`src/rtl/fwd_scoreboard_pkg.sv`:
```
// Shared types and helpers for the forwarding scoreboard: pipeline-entry layout,
// the register-file select code and a constant-foldable ceil(log2).
package fwd_scoreboard_pkg;

    // Register addresses are zero-extended into this field; RADDR must not exceed it.
    localparam int RADDR_MAX = 8;
    localparam int SEL_RF    = 0;

    typedef logic [RADDR_MAX-1:0] reg_t;

    typedef struct packed {
        logic vld;
        reg_t rd;
        logic wr;
        logic ld;
    } entry_t;

    function automatic int clog2(input int n);
        int w;
        w = 0;
        for (int i = 0; i < 31; i++) begin
            if ((1 << i) < n) w = i + 1;
        end
        return w;
    endfunction

    // Register 0 is hard-wired, so an entry writing it never supplies a value.
    function automatic logic live_match(input entry_t e, input reg_t r);
        return e.vld & e.wr & (e.rd != '0) & (e.rd == r);
    endfunction

endpackage

```
`src/rtl/fwd_scoreboard_if.sv`:
```
// ID-stage request / hazard-response bundle between the pipeline control and the scoreboard.
interface fwd_scoreboard_if #(
    parameter int NSRC  = 2,
    parameter int RADDR = 5,
    parameter int SELW  = 2
);
    logic                  id_valid;
    logic [NSRC*RADDR-1:0] id_rs;
    logic [RADDR-1:0]      id_rd;
    logic                  id_regwrite;
    logic                  id_memread;
    logic                  id_branch;
    logic                  hold;
    logic                  flush;
    logic                  stall;
    logic [NSRC*SELW-1:0]  ex_fwd_sel;
    logic [NSRC*SELW-1:0]  br_fwd_sel;
    logic [15:0]           stall_cnt;

    modport master (
        output id_valid, id_rs, id_rd, id_regwrite, id_memread, id_branch, hold, flush,
        input  stall, ex_fwd_sel, br_fwd_sel, stall_cnt
    );

    modport slave (
        input  id_valid, id_rs, id_rd, id_regwrite, id_memread, id_branch, hold, flush,
        output stall, ex_fwd_sel, br_fwd_sel, stall_cnt
    );
endinterface

```
`src/rtl/fwd_match_pri.sv`:
```
// Priority match of one source register against the post-ID table: the youngest
// live writer in stages 1..NSTAGE-1 wins; stage 0 is never a forwarding source.
module fwd_match_pri
    import fwd_scoreboard_pkg::*;
#(
    parameter int  NSTAGE    = 3,
    parameter bit  LD_FILTER = 1'b0,
    localparam int SELW      = clog2(NSTAGE)
) (
    input  reg_t                  i_src,
    input  entry_t [NSTAGE-1:0]   i_tab,
    output logic   [SELW-1:0]     o_sel
);

    // Walk oldest to youngest so the smallest matching index is the last one written.
    always_comb begin
        o_sel = SELW'(SEL_RF);
        for (int k = NSTAGE - 1; k >= 1; k--) begin
            if (live_match(i_tab[k], i_src) && !(LD_FILTER && i_tab[k].ld)) begin
                o_sel = SELW'(k);
            end
        end
    end

endmodule

```
`src/rtl/fwd_scoreboard.sv`:
```
// Forwarding/hazard scoreboard: tracks destination info of in-flight instructions,
// generates ALU and branch-comparator forwarding selects and the ID stall.
module fwd_scoreboard
    import fwd_scoreboard_pkg::*;
#(
    parameter int  NSTAGE = 3,
    parameter int  NSRC   = 2,
    parameter int  RADDR  = 5,
    localparam int SELW   = clog2(NSTAGE)
) (
    input  logic               clk,
    input  logic               rst_n,
    fwd_scoreboard_if.slave    sb
);

    entry_t [NSTAGE-1:0] r_tab;
    reg_t   [NSRC-1:0]   r_ex_rs;
    logic   [15:0]       r_stall_cnt;

    reg_t   [NSRC-1:0]   w_id_rs;
    logic   [NSRC-1:0]   w_hazard;
    logic                w_stall;
    logic                w_bubble;

    generate
        for (genvar gi = 0; gi < NSRC; gi++) begin : g_src
            assign w_id_rs[gi] = reg_t'(sb.id_rs[gi*RADDR +: RADDR]);

            fwd_match_pri #(
                .NSTAGE    (NSTAGE),
                .LD_FILTER (1'b0)
            ) u_ex_match (
                .i_src (r_ex_rs[gi]),
                .i_tab (r_tab),
                .o_sel (sb.ex_fwd_sel[gi*SELW +: SELW])
            );

            // The branch comparator cannot take load data still in flight, hence the filter.
            fwd_match_pri #(
                .NSTAGE    (NSTAGE),
                .LD_FILTER (1'b1)
            ) u_br_match (
                .i_src (w_id_rs[gi]),
                .i_tab (r_tab),
                .o_sel (sb.br_fwd_sel[gi*SELW +: SELW])
            );

            assign w_hazard[gi] =
                (live_match(r_tab[0], w_id_rs[gi]) & (r_tab[0].ld | sb.id_branch)) |
                (sb.id_branch & r_tab[1].ld & live_match(r_tab[1], w_id_rs[gi]));
        end
    endgenerate

    assign w_stall      = sb.id_valid & ~sb.flush & (|w_hazard);
    assign w_bubble     = w_stall | sb.flush;
    assign sb.stall     = w_stall;
    assign sb.stall_cnt = r_stall_cnt;

    always_ff @(posedge clk or negedge rst_n) begin
        if (!rst_n) begin
            r_tab       <= '0;
            r_ex_rs     <= '0;
            r_stall_cnt <= '0;
        end else if (!sb.hold) begin
            for (int k = 1; k < NSTAGE; k++) begin
                r_tab[k] <= r_tab[k-1];
            end
            // A bubble carries no sources either, so EX stops asking for forwarded data.
            if (w_bubble) begin
                r_tab[0] <= '0;
                r_ex_rs  <= '0;
            end else begin
                r_tab[0].vld <= sb.id_valid;
                r_tab[0].rd  <= reg_t'(sb.id_rd);
                r_tab[0].wr  <= sb.id_regwrite;
                r_tab[0].ld  <= sb.id_memread;
                r_ex_rs      <= w_id_rs;
            end
            if (w_stall && (r_stall_cnt != 16'hFFFF)) begin
                r_stall_cnt <= r_stall_cnt + 16'd1;
            end
        end
    end

endmodule

```
`src/flat_wrapper.sv`:
```
// flat-port wrapper written by rule: the top's interface ports become plain ports
module fwd_scoreboard_flat import fwd_scoreboard_pkg::*;
#(
    parameter int  NSTAGE = 3,
    parameter int  NSRC   = 2,
    parameter int  RADDR  = 5,
    localparam int SELW   = clog2(NSTAGE)
)
  (clk, rst_n, sb_id_valid, sb_id_rs, sb_id_rd, sb_id_regwrite, sb_id_memread, sb_id_branch, sb_hold, sb_flush, sb_stall, sb_ex_fwd_sel, sb_br_fwd_sel, sb_stall_cnt);
  fwd_scoreboard_if #(.NSRC(NSRC), .RADDR(RADDR), .SELW(2)) sb_i ();
  input  logic clk;
  input  logic rst_n;
  input wire logic [$bits(sb_i.id_valid)-1:0] sb_id_valid;
  input wire logic [$bits(sb_i.id_rs)-1:0] sb_id_rs;
  input wire logic [$bits(sb_i.id_rd)-1:0] sb_id_rd;
  input wire logic [$bits(sb_i.id_regwrite)-1:0] sb_id_regwrite;
  input wire logic [$bits(sb_i.id_memread)-1:0] sb_id_memread;
  input wire logic [$bits(sb_i.id_branch)-1:0] sb_id_branch;
  input wire logic [$bits(sb_i.hold)-1:0] sb_hold;
  input wire logic [$bits(sb_i.flush)-1:0] sb_flush;
  output wire logic [$bits(sb_i.stall)-1:0] sb_stall;
  output wire logic [$bits(sb_i.ex_fwd_sel)-1:0] sb_ex_fwd_sel;
  output wire logic [$bits(sb_i.br_fwd_sel)-1:0] sb_br_fwd_sel;
  output wire logic [$bits(sb_i.stall_cnt)-1:0] sb_stall_cnt;
  assign sb_i.id_valid = sb_id_valid;
  assign sb_i.id_rs = sb_id_rs;
  assign sb_i.id_rd = sb_id_rd;
  assign sb_i.id_regwrite = sb_id_regwrite;
  assign sb_i.id_memread = sb_id_memread;
  assign sb_i.id_branch = sb_id_branch;
  assign sb_i.hold = sb_hold;
  assign sb_i.flush = sb_flush;
  assign sb_stall = sb_i.stall;
  assign sb_ex_fwd_sel = sb_i.ex_fwd_sel;
  assign sb_br_fwd_sel = sb_i.br_fwd_sel;
  assign sb_stall_cnt = sb_i.stall_cnt;
  fwd_scoreboard #(.NSTAGE(NSTAGE), .NSRC(NSRC), .RADDR(RADDR)) u_core (.clk(clk), .rst_n(rst_n), .sb(sb_i));
endmodule
```
`config.mk`:
```
export PLATFORM = asap7
export DESIGN_NAME = fwd_scoreboard_flat
export DESIGN_NICKNAME = d
export VERILOG_FILES = /design/src/rtl/fwd_scoreboard_pkg.sv /design/src/rtl/fwd_scoreboard_if.sv /design/src/rtl/fwd_match_pri.sv /design/src/rtl/fwd_scoreboard.sv /design/src/flat_wrapper.sv
export SDC_FILE = /design/constraint.sdc
export NUM_CORES = 1
export LEC_CHECK = 0
export BUFFER_PORTS_ARGS = -buffer_cell BUFx2_ASAP7_75t_R
export CAP_MARGIN = 20
export CORE_MARGIN = 1.2
export CORE_UTILIZATION = 30
export CORNER = WC
export DETAILED_ROUTE_END_ITERATION = 10
export PLACE_DENSITY = 0.49
export SLEW_MARGIN = 20
export SYNTH_ARGS = -nofsm -noshare
export SYNTH_HDL_FRONTEND = slang
export SYNTH_SLANG_ARGS = --single-unit
```
`constraint.sdc`:
```
# times in ps, capacitances in fF
create_clock -name clk -period 530 [get_ports clk]
set_clock_uncertainty 20 [all_clocks]
set_input_delay 106 -clock clk [delete_from_list [all_inputs] [get_ports clk]]
set_output_delay 106 -clock clk [all_outputs]
set_load 5 [all_outputs]
```
# After elaboration in Yosys (flattened, before gate mapping)
# Cells that the tools add are included.
# Widths: inputs -> output; s select.
[totals] ff_bits=65 in_bits=23 out_inout_bits=25 wordCells=78
[op_classes] addsub=1 n_eq_ne=11 muxes=10 bitwise_logic=29 reduce_logical=12
[ops] cell="$eq 8x5->1" n=6
[ops] cell="$eq 8x8->1" n=4
[ops] cell="$reduce_bool 8->1" n=3
[ops] cell="$and 1x1->1" n=23
[ops] cell="$add 16x1->16 const B" n=1
[ops] cell="$mux 2" n=8
[ops] cell="$ne 16x16->1 const B" n=1
[ops] cell="$mux 13" n=1
[ops] cell="$mux 11" n=1
[ops] cell="$logic_and 1x1->1" n=5
[ops] cell="$or 1x1->1" n=4
[ops] cell="$logic_not 1->1" n=2
[ops] cell="$not 1->1" n=2
[ops] cell="$reduce_and 2->1" n=1
[ops] cell="$reduce_or 2->1" n=1

# Depth between registers and ports, before layout
# Gate-level depths: netlist of the first run.
[depth] depth_word=9 depth_mapped=9 mapped_depth_nobuf=6

# Hierarchy
# Synthesis of the first run repeated with hierarchy kept, for this count alone.
[unflattened] cells_unflattened=373 hier_area_um2=54.660
[modules_own_cells] module="fwd_scoreboard" n_inst=1 cells_per_inst=251 area_per_inst_um2=38.039 seq_area_each_um2=18.954
[modules_own_cells] module="fwd_match_pri at u_core.g_src[0].u_ex_match ..." n_inst=2 cells_per_inst=30 area_per_inst_um2=4.228 seq_area_each_um2=0.000
[modules_own_cells] module="fwd_match_pri at u_core.g_src[0].u_br_match ..." n_inst=2 cells_per_inst=31 area_per_inst_um2=4.082 seq_area_each_um2=0.000

# Least setup slack after synthesis of the first run
# No wires, ideal clock.
[synth_timing] path_type="register to register" startpoint="register u_core.r_tab[14] in the netlist's numbering" endpoint="register u_core.r_stall_cnt[9] (netlist: u_core.sb.stall_cnt[9])" setup_ps=39.1 arrival_time_ps=467.9 t_required_ps=470.9 path_slack_ps=3.0 stages_incl_launch_ff=10 path_buffers=3 synth_period_minus_slack_ps=527.0 cell_sequence="DFFASRHQNx1 -> BUFx4f -> AND5x1 -> OR5x1 -> AOI21x1 -> OA211x2 -> BUFx6f -> BUFx12f -> AND4x1 -> XNOR2x1"
[synth_via] elab_chain_cells=9 elab_cells_between_ends=14 cone_classes="eq/ne: 2; bitwise: 8; reduce/logical: 4"
[synth_lines] item="start: declaration" line_no="fwd_scoreboard.sv:16" source="entry_t [NSTAGE-1:0] r_tab;"
[synth_lines] item="start signal: indexed assignment" line_no="fwd_scoreboard.sv:66" source="r_tab[k] <= r_tab[k-1];"
[synth_lines] item="$reduce_bool 8->1" line_no="fwd_scoreboard_pkg.sv:29" source="return e.vld & e.wr & (e.rd != '0) & (e.rd == r);"
[synth_lines] item="$and 1x1->1 (2 in a row)" line_no="fwd_scoreboard_pkg.sv:29"
[synth_lines] item="$and 1x1->1" line_no="fwd_scoreboard.sv:50" source="(sb.id_branch & r_tab[1].ld & live_match(r_tab[1], w_id_rs[gi]));"
[synth_lines] item="$or 1x1->1" line_no="fwd_scoreboard.sv:49" source="(live_match(r_tab[0], w_id_rs[gi]) & (r_tab[0].ld | sb.id_branch)) |"
[synth_lines] item="$reduce_or 2->1 *" line_no="fwd_scoreboard.sv:54" source="assign w_stall = sb.id_valid & ~sb.flush & (|w_hazard);"
[synth_lines] item="$and 1x1->1 *" line_no="fwd_scoreboard.sv:54"
[synth_lines] item="net sb_stall" line_no="flat_wrapper.sv:21" source="output wire logic [$bits(sb_i.stall)-1:0] sb_stall;"
[synth_lines] item="$logic_and 1x1->1 *" line_no="fwd_scoreboard.sv:79" source="if (w_stall && (r_stall_cnt != 16'hFFFF)) begin"
[synth_lines] item="$reduce_and 2->1 (no source line) *"
[synth_lines] item="end signal: assignment" line_no="fwd_scoreboard.sv:80" source="r_stall_cnt <= r_stall_cnt + 16'd1;"
[synth_lines] item="end: declaration" line_no="fwd_scoreboard.sv:18" source="logic [15:0] r_stall_cnt;"
# Mark *: on every way through the listed nets, which the timed path passes. The rest lies on a longest branch.
# A chain may end at the register's enable or synchronous reset.

# Worst setup path after layout of the first run
[layout_timing] startpoint="register u_core.r_tab[16] in the netlist's numbering" endpoint="output sb_br_fwd_sel[3]"
[layout_via] elab_chain_cells=5 elab_cells_between_ends=6 cone_classes="eq/ne: 1; mux: 1; bitwise: 2; reduce/logical: 2"
[layout_lines] item="$reduce_bool 8->1" line_no="fwd_scoreboard_pkg.sv:29"
[layout_lines] item="$and 1x1->1" line_no="fwd_scoreboard_pkg.sv:29"
[layout_lines] item="$and 1x1->1 *" line_no="fwd_scoreboard_pkg.sv:29"
[layout_lines] item="$logic_and 1x1->1 *" line_no="fwd_match_pri.sv:19" source="if (live_match(i_tab[k], i_src) && !(LD_FILTER && i_tab[k].ld)) begin"
[layout_lines] item="$mux 2 *" line_no="fwd_match_pri.sv:19"
[layout_lines] item="end: declaration" line_no="flat_wrapper.sv:23" source="output wire logic [$bits(sb_i.br_fwd_sel)-1:0] sb_br_fwd_sel;"
# Mark *: on every way between the ends. The rest lies on a longest branch, timed or not.

==> flow_summary_export.csv, run 1 <==
group,metric,value,unit
layout,instances_no_fill,529,
routing,drc,0,
worst_setup_path,path_max_fanout,5,
power,p_leak,604.6,nW
sta,setup_ws,-99.69,ps
routing,dr.first_iter.drc_count,86,
layout,area_growth,29.22,%
clocking,cts_tree,"built",
layout,fillCellCount,780,
synthesis,synth.distinct_cells,31,
routing,via_per_inst,5.972,
sta,worst_slew_pin_slew,227.9,ps
worst_setup_path,path_cells,"XNOR2x2, OR5x1, BUFx3, OR3x1, AND4x1, BUFx3",
layout,regArea,18.95,um^2
clocking,clock_path_buffers,2,
sta,setup_tns,-1487,ps
synthesis,yosysSeqAreaShare,41.69,%
routing,drtPass1Iterations,4,
worst_setup_path,worstPathRequired,404,ps
sta,fin_crit,629.7,ps
placed_design,portBuffers,47,
floorplan,ios,48,
worst_setup_path,critPathBufInv,2,
sta,finalHoldViolations,0,
synthesis,ys_seq_elements,50,
routing,wl_per_cell,1.896,um
outcome,status,"finished, violations left",
worst_setup_path,cp-end-kind,"output port",
power,p_total,0.1980,mW
routing,dr_wl_m4,60,um
sta,hold_ws,19.71,ps
worst_setup_path,crit_type,"flop to output port",
clocking,cts_hold_buf,0,
synthesis,syn_area,45.46,um^2
placed_design,placed_cell_area,55.14,um^2
global_route,grt_overflow,0,
layout,final_common_cell,"BUFx2",
routing,via_count,3159,
clocking,clock_sinks,50,
worst_setup_path,crit_top_cell,"BUFx3",
floorplan,rows,45,
floorplan,fp.dieW,14.71,um
clocking,cts_max_level,2,
layout,final_area,58.74,um^2
sta,maxSlewHeadroom,28.79,%
global_route,grt_usage,5.960,%
power,ir_worst_vdd,1.082,mV
floorplan,dieArea,216.4,um^2
placed_design,hpwlAfterDp,752.1,um
layout,drive_gt1_share,44.42,%
global_route,grt_start_max_net_pins,42,
synthesis,synth.avg_cell_area,0.1562,um^2
global_route,grt_pass1_wl,1.591,mm
layout,finalNetCount,461,
sta,rsz0062_at_grt,"true",
worst_setup_path,crit_family,"simple AND/OR/NAND/NOR gates",
worst_hold_path,hold_class,"input pin to flop",
placed_design,dp_slack,-29.61,ps
layout,antenna_cells,0,
placed_design,gp_congestion,0.5601,
clocking,clk_latency,87,ps
routing,drtAntennaViolNets,0,
routing,routed-wl-m3,477,um
floorplan,core,148.9,um^2
worst_setup_path,critPathLaunchType,"flop",
flow_run,drv_cap,0,
worst_setup_path,ff2ff_setup_slack,-63,ps
clocking,cts_buffers,5,
floorplan,die_h,14.71,um
worst_setup_path,critPathArrivalTime,504,ps
clocking,cts_root_buf,"BUFx4",
outcome,violations,"setup timing",
sta,fin_crit_sh,118.8,%
floorplan,start_util,30.52,%
global_route,first_global_vias,3114,
synthesis,synth_cells,291,
layout,most-common-layout-cells,"79 x BUFx2, 50 x DFFASRHQNx1, 50 x TIEHIx1",
layout,finalCoreUtilization,39.44,%
routing,wl_m2,428,um
power,power_density,3370,nW/um^2
sta,fmax,1588,MHz
routing,routed_wl,1.003,mm
placed_design,post-place-cells,504,
worst_setup_path,slowest_stage,"DFFASRHQNx1",
sta,slew_violations,0,
clocking,clk_pin_slew_worst_paths,45,ps
layout,multi_input_area,23.37,um^2
synthesis,yosys_warnings,1,
worst_setup_path,max_stage_delay,124,ps
sta,setup_viol,25,
==> layout make-up <==
class / count / share of cell area, %
Timing Repair Buffer: 108 / 14.87
Multi-Input combinational cell: 180 / 39.79
Tap cell: 90 / 4.468
Clock inverter: 1 / 0.1241
Tie cell: 50 / 3.723
Sequential cell: 50 / 32.27
Clock buffer: 7 / 1.564
Inverter: 43 / 3.202
==> where the power goes <==
part	internal [mW]	switching (mW)	total, mW
Sequential	0.0757	0.00861	0.0844
Clock	0.0264	0.0290	0.0554
Combinational	0.0345	0.0231	0.0581
Total	0.137	0.0607	0.198
==> cell usage after synthesis (all sizes together) <==
| cell | instances | area [um^2] |
|---|---|---|
| DFFASRHQN | 50 | 18.95 |
| XNOR2 | 50 | 8.136 |
| INV | 43 | 1.881 |
| AO22 | 18 | 2.362 |
| BUF | 17 | 1.808 |
| AND4 | 14 | 1.429 |
| NAND2 | 13 | 1.137 |
| AOI21 | 11 | 1.283 |
| OA21 | 11 | 1.123 |
| XOR2 | 10 | 1.604 |
| AND3 | 9 | 0.7873 |
| OR5 | 8 | 0.9331 |
| AND2 | 7 | 0.6124 |
| NOR2 | 7 | 0.6124 |
| AND5 | 6 | 0.8748 |
| OR3 | 4 | 0.3499 |
| OAI21 | 3 | 0.3499 |
| OR2 | 2 | 0.1750 |
| AO221 | 1 | 0.1458 |
| AOI211 | 1 | 0.1750 |
| NAND3 | 1 | 0.1604 |
| NOR3 | 1 | 0.1604 |
| OA211 | 1 | 0.1166 |
| OAI22 | 1 | 0.1458 |
| OR4 | 1 | 0.1021 |
| TIEHI | 1 | 0.04374 |
==> routing by layer <==
layer | track usage, % | part of all wire [%]
M2 | 13.77 | 43
M3 | 11.49 | 48
M4 | 2.002 | 6.0
M5 | 1.878 | 3.6
M6 | 0 | 0
M7 | 0 | 0
==> path summary, 6_finish.rpt <==
check	start	to	depth (start not counted)
hold / removal	sb_id_memread	u_core.r_tab[0]	2
setup / recovery	u_core.r_tab[16]	sb_br_fwd_sel[3]	6
hold reg to reg	u_core.sb.stall_cnt[4]	u_core.sb.stall_cnt[4]	1
min in group asynchronous	rst_n	u_core.r_tab[22]	1
max in group asynchronous	rst_n	u_core.r_tab[5]	2
setup reg to reg	u_core.r_tab[16]	u_core.sb.stall_cnt[8]	10
==> what timing repair did <==
item / in CTS / in global routing
resized for setup: 25 / 15
setup endpoints to repair: 20 / 42
setup buffers: 13 / 6
pin swaps: 15 / 7
==> state kept, by name, summed over array words and instances, names as in the netlist <==
signal,count
u_core.sb.stall_cnt,16
u_core.r_tab,24
u_core.r_ex_rs,10
==> cells by family after synthesis <==
group,share of synthesized area (%)
buffers and inverters,8.114
xor gates and xnor gates,21.42
and+or+nand+nor,16.13
other,0.09622
AOI/OAI and AO/OA,12.54
DFF,41.69
No activity file was read; power rests on OpenSTA's default activity.
==> inputs of run 2 (changes only) <==
--- a/config.mk
+++ b/config.mk
@@ -5,13 +5,14 @@
 export SDC_FILE = /design/constraint.sdc
 export NUM_CORES = 1
 export LEC_CHECK = 0
+export ABC_AREA = 1
 export BUFFER_PORTS_ARGS = -buffer_cell BUFx2_ASAP7_75t_R
 export CAP_MARGIN = 20
 export CORE_MARGIN = 1.2
 export CORE_UTILIZATION = 30
 export CORNER = WC
 export DETAILED_ROUTE_END_ITERATION = 10
-export PLACE_DENSITY = 0.49
+export PLACE_DENSITY = 0.48
 export SLEW_MARGIN = 20
 export SYNTH_ARGS = -nofsm -noshare
 export SYNTH_HDL_FRONTEND = slang
==> run 2 against run 1 <==
  * The run still ends with setup timing unresolved
  * Global-route usage down 0.21 points
  * Routed wire length increased by 16%
  * Via count rose by 16%
  * Non-clock buffer count increased by 1
  * Cell area up 16%
==> flow_summary_export.csv, run 2 <==
group,metric,value,unit
outcome,status,"finished, violations left",
outcome,violations,"setup timing",
worst_setup_path,r2r_cells,11,
clocking,cts_max_level,2,
placed_design,placed_cell_area,66.12,um^2
clocking,clock_sinks,50,
global_route,grt_start_max_net_pins,42,
global_route,grt_usage,5.749,%
floorplan,dieArea,257.7,um^2
power,power_density,2909,nW/um^2
floorplan,core,183.7,um^2
sta,setup_tns,-449.2,ps
layout,final_common_cell,"BUFx2",
synthesis,synth_top_cell_by_area,"DFFASRHQNx1",
floorplan,fp.dieW,16.05,um
clocking,clk_latency,86,ps
routing,drtPass1Iterations,3,
worst_setup_path,critPathLaunchType,"flop",
synthesis,synth.area.top_cells,"DFFASRHQNx1 34%, OAI21x1 10%, XOR2x2 8.6%, XNOR2x2 6.9%, NAND2x1 5.2%",
sta,worst_slew_pin_slew,201.9,ps
synthesis,async_reset_ff_share,100.0,%
flow_run,drv_cap,0,
routing,wl_per_cell,1.848,um
layout,registers.top_by_ff_count,"u_core.r_tab",
global_route,first_global_vias,3597,
layout,drive_gt1_share,38.42,%
layout,multi_input_area,32.32,um^2
layout,final_area,67.90,um^2
routing,routed_wl,1.166,mm
worst_setup_path,path_max_fanout,6,
worst_setup_path,cp-end-kind,"output port",
clocking,clk_pin_slew_worst_paths,42,ps
synthesis,ys_seq_elements,50,
global_route,grt_overflow,0,
power,p_leak,707.9,nW
sta,fin_crit_sh,113.8,%
sta,finalHoldViolations,0,
clocking,cts_buffers,5,
floorplan,start_util,30.44,%
power,ir_worst_vdd,1.020,mV
clocking,cts_root_buf,"BUFx4",
worst_setup_path,worstPathRequired,404,ps
synthesis,yosys.area.top_type_share,33.89,%
layout,antenna_cells,0,
synthesis,synthFlopType,"DFFASRHQNx1",
clocking,cts_hold_buf,0,
worst_setup_path,crit_family,"simple AND/OR/NAND/NOR gates",
global_route,grt_pass1_wl,1.889,mm
routing,routed-wl-m3,577,um
sta,maxSlewHeadroom,36.91,%
synthesis,yosysSeqAreaShare,33.89,%
clocking,clock_path_buffers,2,
worst_hold_path,hold_class,"input pin to async pin",
synthesis,synth_cells,386,
worst_setup_path,path_cells,"XOR2x1, AND2x4, NAND3x2, NOR2x1, INVx1, AND4x1, BUFx3",
sta,slew_violations,0,
synthesis,yosys_warnings,1,
worst_setup_path,path_depth,7,
layout,finalCoreUtilization,36.96,%
layout,most-common-layout-cells,"92 x BUFx2, 50 x DFFASRHQNx1, 50 x TIEHIx1",
synthesis,synth.distinct_cells,37,
floorplan,rows,50,
placed_design,portBuffers,47,
layout,area_growth,21.40,%
layout,regArea,18.95,um^2
synthesis,synthTopCellsByCount,"50 x DFFASRHQNx1, 49 x OAI21x1, 42 x INVx1, 33 x NAND2x1, 33 x NOR2x1",
routing,drc,0,
layout,fillCellCount,930,
floorplan,die_h,16.05,um
routing,via_count,3673,
sta,setup_viol,9,
clocking,cts_tree,"built",
layout,finalNetCount,553,
routing,wl_m2,488,um
layout,largest_reg_flops,24,
sta,setup_ws,-73.32,ps
routing,drtAntennaViolNets,0,
worst_setup_path,max_stage_delay,135,ps
routing,via_per_inst,5.821,
sta,fin_crit,603.3,ps
placed_design,gp_congestion,0.5494,
synthesis,syn_area,55.93,um^2
worst_setup_path,critPathArrivalTime,477,ps
routing,dr.first_iter.drc_count,48,
worst_setup_path,crit_type,"flop to output port",
worst_setup_path,critPathBufInv,2,
routing,dr_wl_m4,60,um
synthesis,synth.avg_cell_area,0.1449,um^2
placed_design,hpwlAfterDp,917.1,um
synthesis,synth.most_common_cell,"DFFASRHQNx1",
worst_setup_path,slowest_stage,"DFFASRHQNx1",
sta,fmax,1658,MHz
sta,rsz0062_at_grt,"true",
floorplan,ios,48,
run 2: what timing repair did:
item	4_1_cts	5_1_grt
setup buffers	7	2
pin swaps	7	2
setup endpoints to repair	9	9
resized for setup	10	0
cloned	0	0
run 2: path summary, 6_finish.rpt:
check / start / to / slack, ps
worst min-delay path: rst_n / u_core.sb.stall_cnt[12] / 12
worst max-delay path: u_core.r_tab[15] / sb_br_fwd_sel[3] / -73
max in group asynchronous: rst_n / u_core.r_tab[13] / 357
min in group clk: sb_id_rd[1] / u_core.r_tab[3] / 26
worst max register to register: u_core.r_tab[14] / u_core.sb.stall_cnt[1] / 27
worst min register to register: u_core.r_tab[10] / u_core.r_tab[10] / 82
run 2: routing by layer:
layer  vias to the layer above  track usage (%)  share of wire (%)
M1                        1432                -                  -
M2                        2082            13.36                 42
M3                         122            11.53                 49
M4                          37            1.401                5.1
M5                           0            1.615                3.3
M6                           0                0                  0
M7                           -                0                  0
run 2: report_power, final:
group          total, mW  internal (mW)  leakage (nW)  switching [mW]
Clock             0.0543         0.0260          16.7          0.0283
Combinational     0.0731         0.0384           590          0.0342
Sequential        0.0701         0.0643           101         0.00563
run 2: cells by family after synthesis:
kind of cell / after synthesis / share of synthesized area [%]
and+or+nand+nor: 126 / 23.67
AOI/OAI and AO/OA: 78 / 15.51
buffers and inverters: 67 / 8.238
xor gates and xnor gates: 64 / 18.61
DFF: 50 / 33.89
other: 1 / 0.07821
run 2: through the flow:
| stage | instances | setup slack, ps | power (mW) | hold WS, ps |
|---|---|---|---|---|
| floorplan | 435 | 34.66 | 0.1285 | 57.75 |
| global placement | 614 | 0.2350 | 0.1434 | 79.45 |
| detailed placement | 614 | -0.6014 | 0.1437 | 79.57 |
| CTS | 629 | -82.62 | 0.1996 | 12.58 |
| global route | 631 | -97.47 | 0.2065 | 11.18 |
| finish | 631 | -73.32 | 0.1975 | 12.16 |
run 2: layout make-up:
cell class	instances	area share (%)
clock buffer	8	1.417
inverter	46	3.071
multi-input combinational	268	47.61
sequential	50	27.91
tap	100	4.295
tie	50	3.221
timing repair buffer	109	12.48
==> inputs of run 3 (changes only) <==
--- a/config.mk
+++ b/config.mk
@@ -8,11 +8,13 @@
 export ABC_AREA = 1
 export BUFFER_PORTS_ARGS = -buffer_cell BUFx2_ASAP7_75t_R
 export CAP_MARGIN = 20
+export CORE_ASPECT_RATIO = 1.25
 export CORE_MARGIN = 1.2
 export CORE_UTILIZATION = 30
 export CORNER = WC
 export DETAILED_ROUTE_END_ITERATION = 10
-export PLACE_DENSITY = 0.48
+export GPL_TIMING_DRIVEN = 0
+export PLACE_DENSITY_LB_ADDON = 0.08
 export SLEW_MARGIN = 20
 export SYNTH_ARGS = -nofsm -noshare
 export SYNTH_HDL_FRONTEND = slang
==> run 3 against run 2 <==
  * The flow still finishes with violations (setup timing)
  * Die area up 0.16%
  * Power down 1.7%
  * Combinational power up 5.3%
  * Largest cell class unchanged
==> flow_summary_export.csv, run 3 (synthesis gave the netlist of run 2 again) <==
group,metric,value,unit
worst_setup_path,max_stage_delay,118,ps
routing,wl_m2,471,um
power,seq_power_share,35.6,%
power,p_leak,760.9,nW
layout,drive_gt1_share,38.94,%
floorplan,die_h,17.67,um
layout,finalNetCount,552,
layout,final_common_cell,"BUFx2",
worst_setup_path,cp-end-kind,"output port",
clocking,cts_tree,"built",
placed_design,gp_congestion,0.5100,
routing,via_count,3690,
routing,top_layer_used,"M5",
placed_design,hpwlAfterDp,972,um
sta,fin_crit_sh,111.4,%
power,p_int,0.1233,mW
power,clkPwrFrac,24.8,%
worst_setup_path,ff2ff_setup_slack,-42,ps
worst_setup_path,path_max_fanout,4,
routing,dr_wl_m4,67,um
clocking,cts_root_buf,"BUFx4",
floorplan,start_util,31.00,%
sta,finalHoldViolations,0,
global_route,grt_overflow,0,
clocking,clk_latency,88,ps
clocking,clk_pin_slew_worst_paths,42,ps
worst_setup_path,crit_family,"flip-flops",
floorplan,fp.dieW,14.61,um
routing,via_per_inst,5.775,
floorplan,rows,55,
sta,fin_crit,590.6,ps
power,ir_worst_vdd,1.269,mV
floorplan,core,180.4,um^2
sta,rsz0062_at_grt,"true",
worst_setup_path,slowest_stage,"DFFASRHQNx1",
routing,drtPass1Iterations,3,
global_route,grt_usage,6.253,%
layout,largest_reg_flops,24,
power,sw_frac_of_total,36.13,%
power,power_density,2792,nW/um^2
worst_setup_path,timing.rr.end,"u_core.r_tab[10]",
worst_setup_path,critPathArrivalTime,465,ps
routing,dr.first_iter.drc_count,67,
layout,antenna_cells,0,
layout,fillCellCount,951,
power,p_sw,0.07018,mW
routing,routed-wl-m3,694,um
sta,fmax,1693,MHz
layout,registers.top_by_ff_count,"u_core.r_tab",
routing,drtAntennaViolNets,0,
worst_setup_path,critPathLaunchType,"flop",
outcome,violations,"setup timing",
sta,setup_ws,-60.58,ps
worst_setup_path,r2r-start,"u_core.r_tab[15]",
worst_setup_path,r2r_cells,15,
placed_design,dp_slack,-27.12,ps
sta,worst_slew_pin_slew,89.48,ps
worst_setup_path,worstPathRequired,404,ps
global_route,grt_start_max_net_pins,23,
flow_run,drv_cap,0,
routing,wl_per_cell,1.989,um
worst_setup_path,crit_type,"flop to output port",
placed_design,portBuffers,46,
clocking,clock_sinks,50,
layout,area_growth,24.40,%
worst_setup_path,crit_top_cell,"NOR2x1",
global_route,first_global_vias,3581,
routing,drc,0,
sta,setup_tns,-368.5,ps
power,pwr-share-comb,39.6,%
floorplan,dieArea,258.1,um^2
clocking,cts_buffers,5,
floorplan,ios,48,
routing,routed_wl,1.271,mm
worst_hold_path,hold_class,"input pin to async pin",
sta,slew_violations,0,
clocking,cts_max_level,2,
worst_setup_path,path_cells,"XNOR2x2, NOR2x1, NAND3x1, AOI21x1, NOR2x1, INVx1, AND3x1, BUFx3",
global_route,grt_pass1_wl,1.951,mm
sta,setup_viol,10,
sta,maxSlewHeadroom,72.04,%
outcome,status,"finished, violations left",
clocking,clock_path_buffers,2,
layout,most-common-layout-cells,"69 x BUFx2, 50 x DFFASRHQNx1, 50 x TIEHIx1",
worst_setup_path,critPathBufInv,2,
## run 3: changes by cell type in the layout (fill, tap and decap cells not counted), moves of 2 or more
cell     before  now
BUFx12f       0    2
BUFx6f        4   12
BUFx4f        0    2
BUFx2        92   69
BUFx3        13   20
## run 3: final cells by class
type	count	area [um^2]	area share (%)
clock inverters	1	0.07290	0.1048
plain buffers	19	2.377	3.416
multi-input cells	268	32.53	46.75
clock buffers	6	0.6853	0.9849
repair buffers	89	7.465	10.73
inverters	46	2.100	3.018
well taps	110	3.208	4.610
flip-flops and latches	50	18.95	27.24
tie cells	50	2.187	3.143
## run 3: what timing repair did
| action | 4_1_cts | 5_1_grt |
|---|---|---|
| endpoints found under the hold margin | 7 | 0 |
| pin swaps | 14 | 9 |
| gates resized for setup | 18 | 7 |
| setup endpoints to repair | 9 | 30 |
| cloned | 0 | 0 |
| hold buffers | 1 | 0 |
| setup buffers | 29 | 12 |
## run 3: worst max path at each step
stage | endpoint | startpoint | depth (start not counted) | slack (ps)
after global routing | sb_stall | u_core.r_tab[5] | 8 | -89
after floorplan | sb_br_fwd_sel[1] | u_core.r_tab[15] | 7 | 35
after detailed placement | sb_stall | sb_id_rs[4] | 9 | -27
after global placement | sb_stall | sb_id_rs[4] | 9 | -27
final | sb_stall | u_core.r_tab[4] | 8 | -61
after CTS | sb_stall | u_core.r_tab[16] | 9 | -72
## run 3: worst register-to-register path, delay by kind of cell (launching register included)
family / cells / stage delay, ps
simple gates: 3 / 82
compound gates: 2 / 45
buf+inv: 9 / 253
flops: 1 / 100
xor+xnor: 1 / 43
## run 3: per-layer routing
layer | vias to the layer above | global-route usage, %
M7 | - | 0
M6 | 0 | 0
M5 | 0 | 1.594
M3 | 119 | 14.22
M4 | 26 | 1.738
M2 | 2116 | 12.58
M1 | 1429 | -
## run 3: power groups by stage
stage	sequential [mW]	clock, mW	combinational [mW]
2_1_floorplan	0.0714	0	0.0570
3_3_place_gp	0.0726	0	0.0681
3_5_place_dp	0.0726	0	0.0698
4_1_cts	0.0694	0.0504	0.0763
5_1_grt	0.0696	0.0533	0.0809
6_report	0.0691	0.0481	0.0770
## run 3: metrics by stage
step / util, % / hold WS, ps / power (mW) / cells / area [um^2]
after floorplan: - / 57.75 / 0.1285 / 435 / 58.07
after global placement: 35.82 / 78.30 / 0.1407 / 591 / 64.63
after detailed placement: 36.15 / 78.74 / 0.1423 / 593 / 65.23
after CTS: 38.04 / 9.039 / 0.1960 / 628 / 68.64
after global routing: 38.56 / 6.943 / 0.2038 / 639 / 69.58
final: 38.56 / 12.64 / 0.1942 / 639 / 69.58
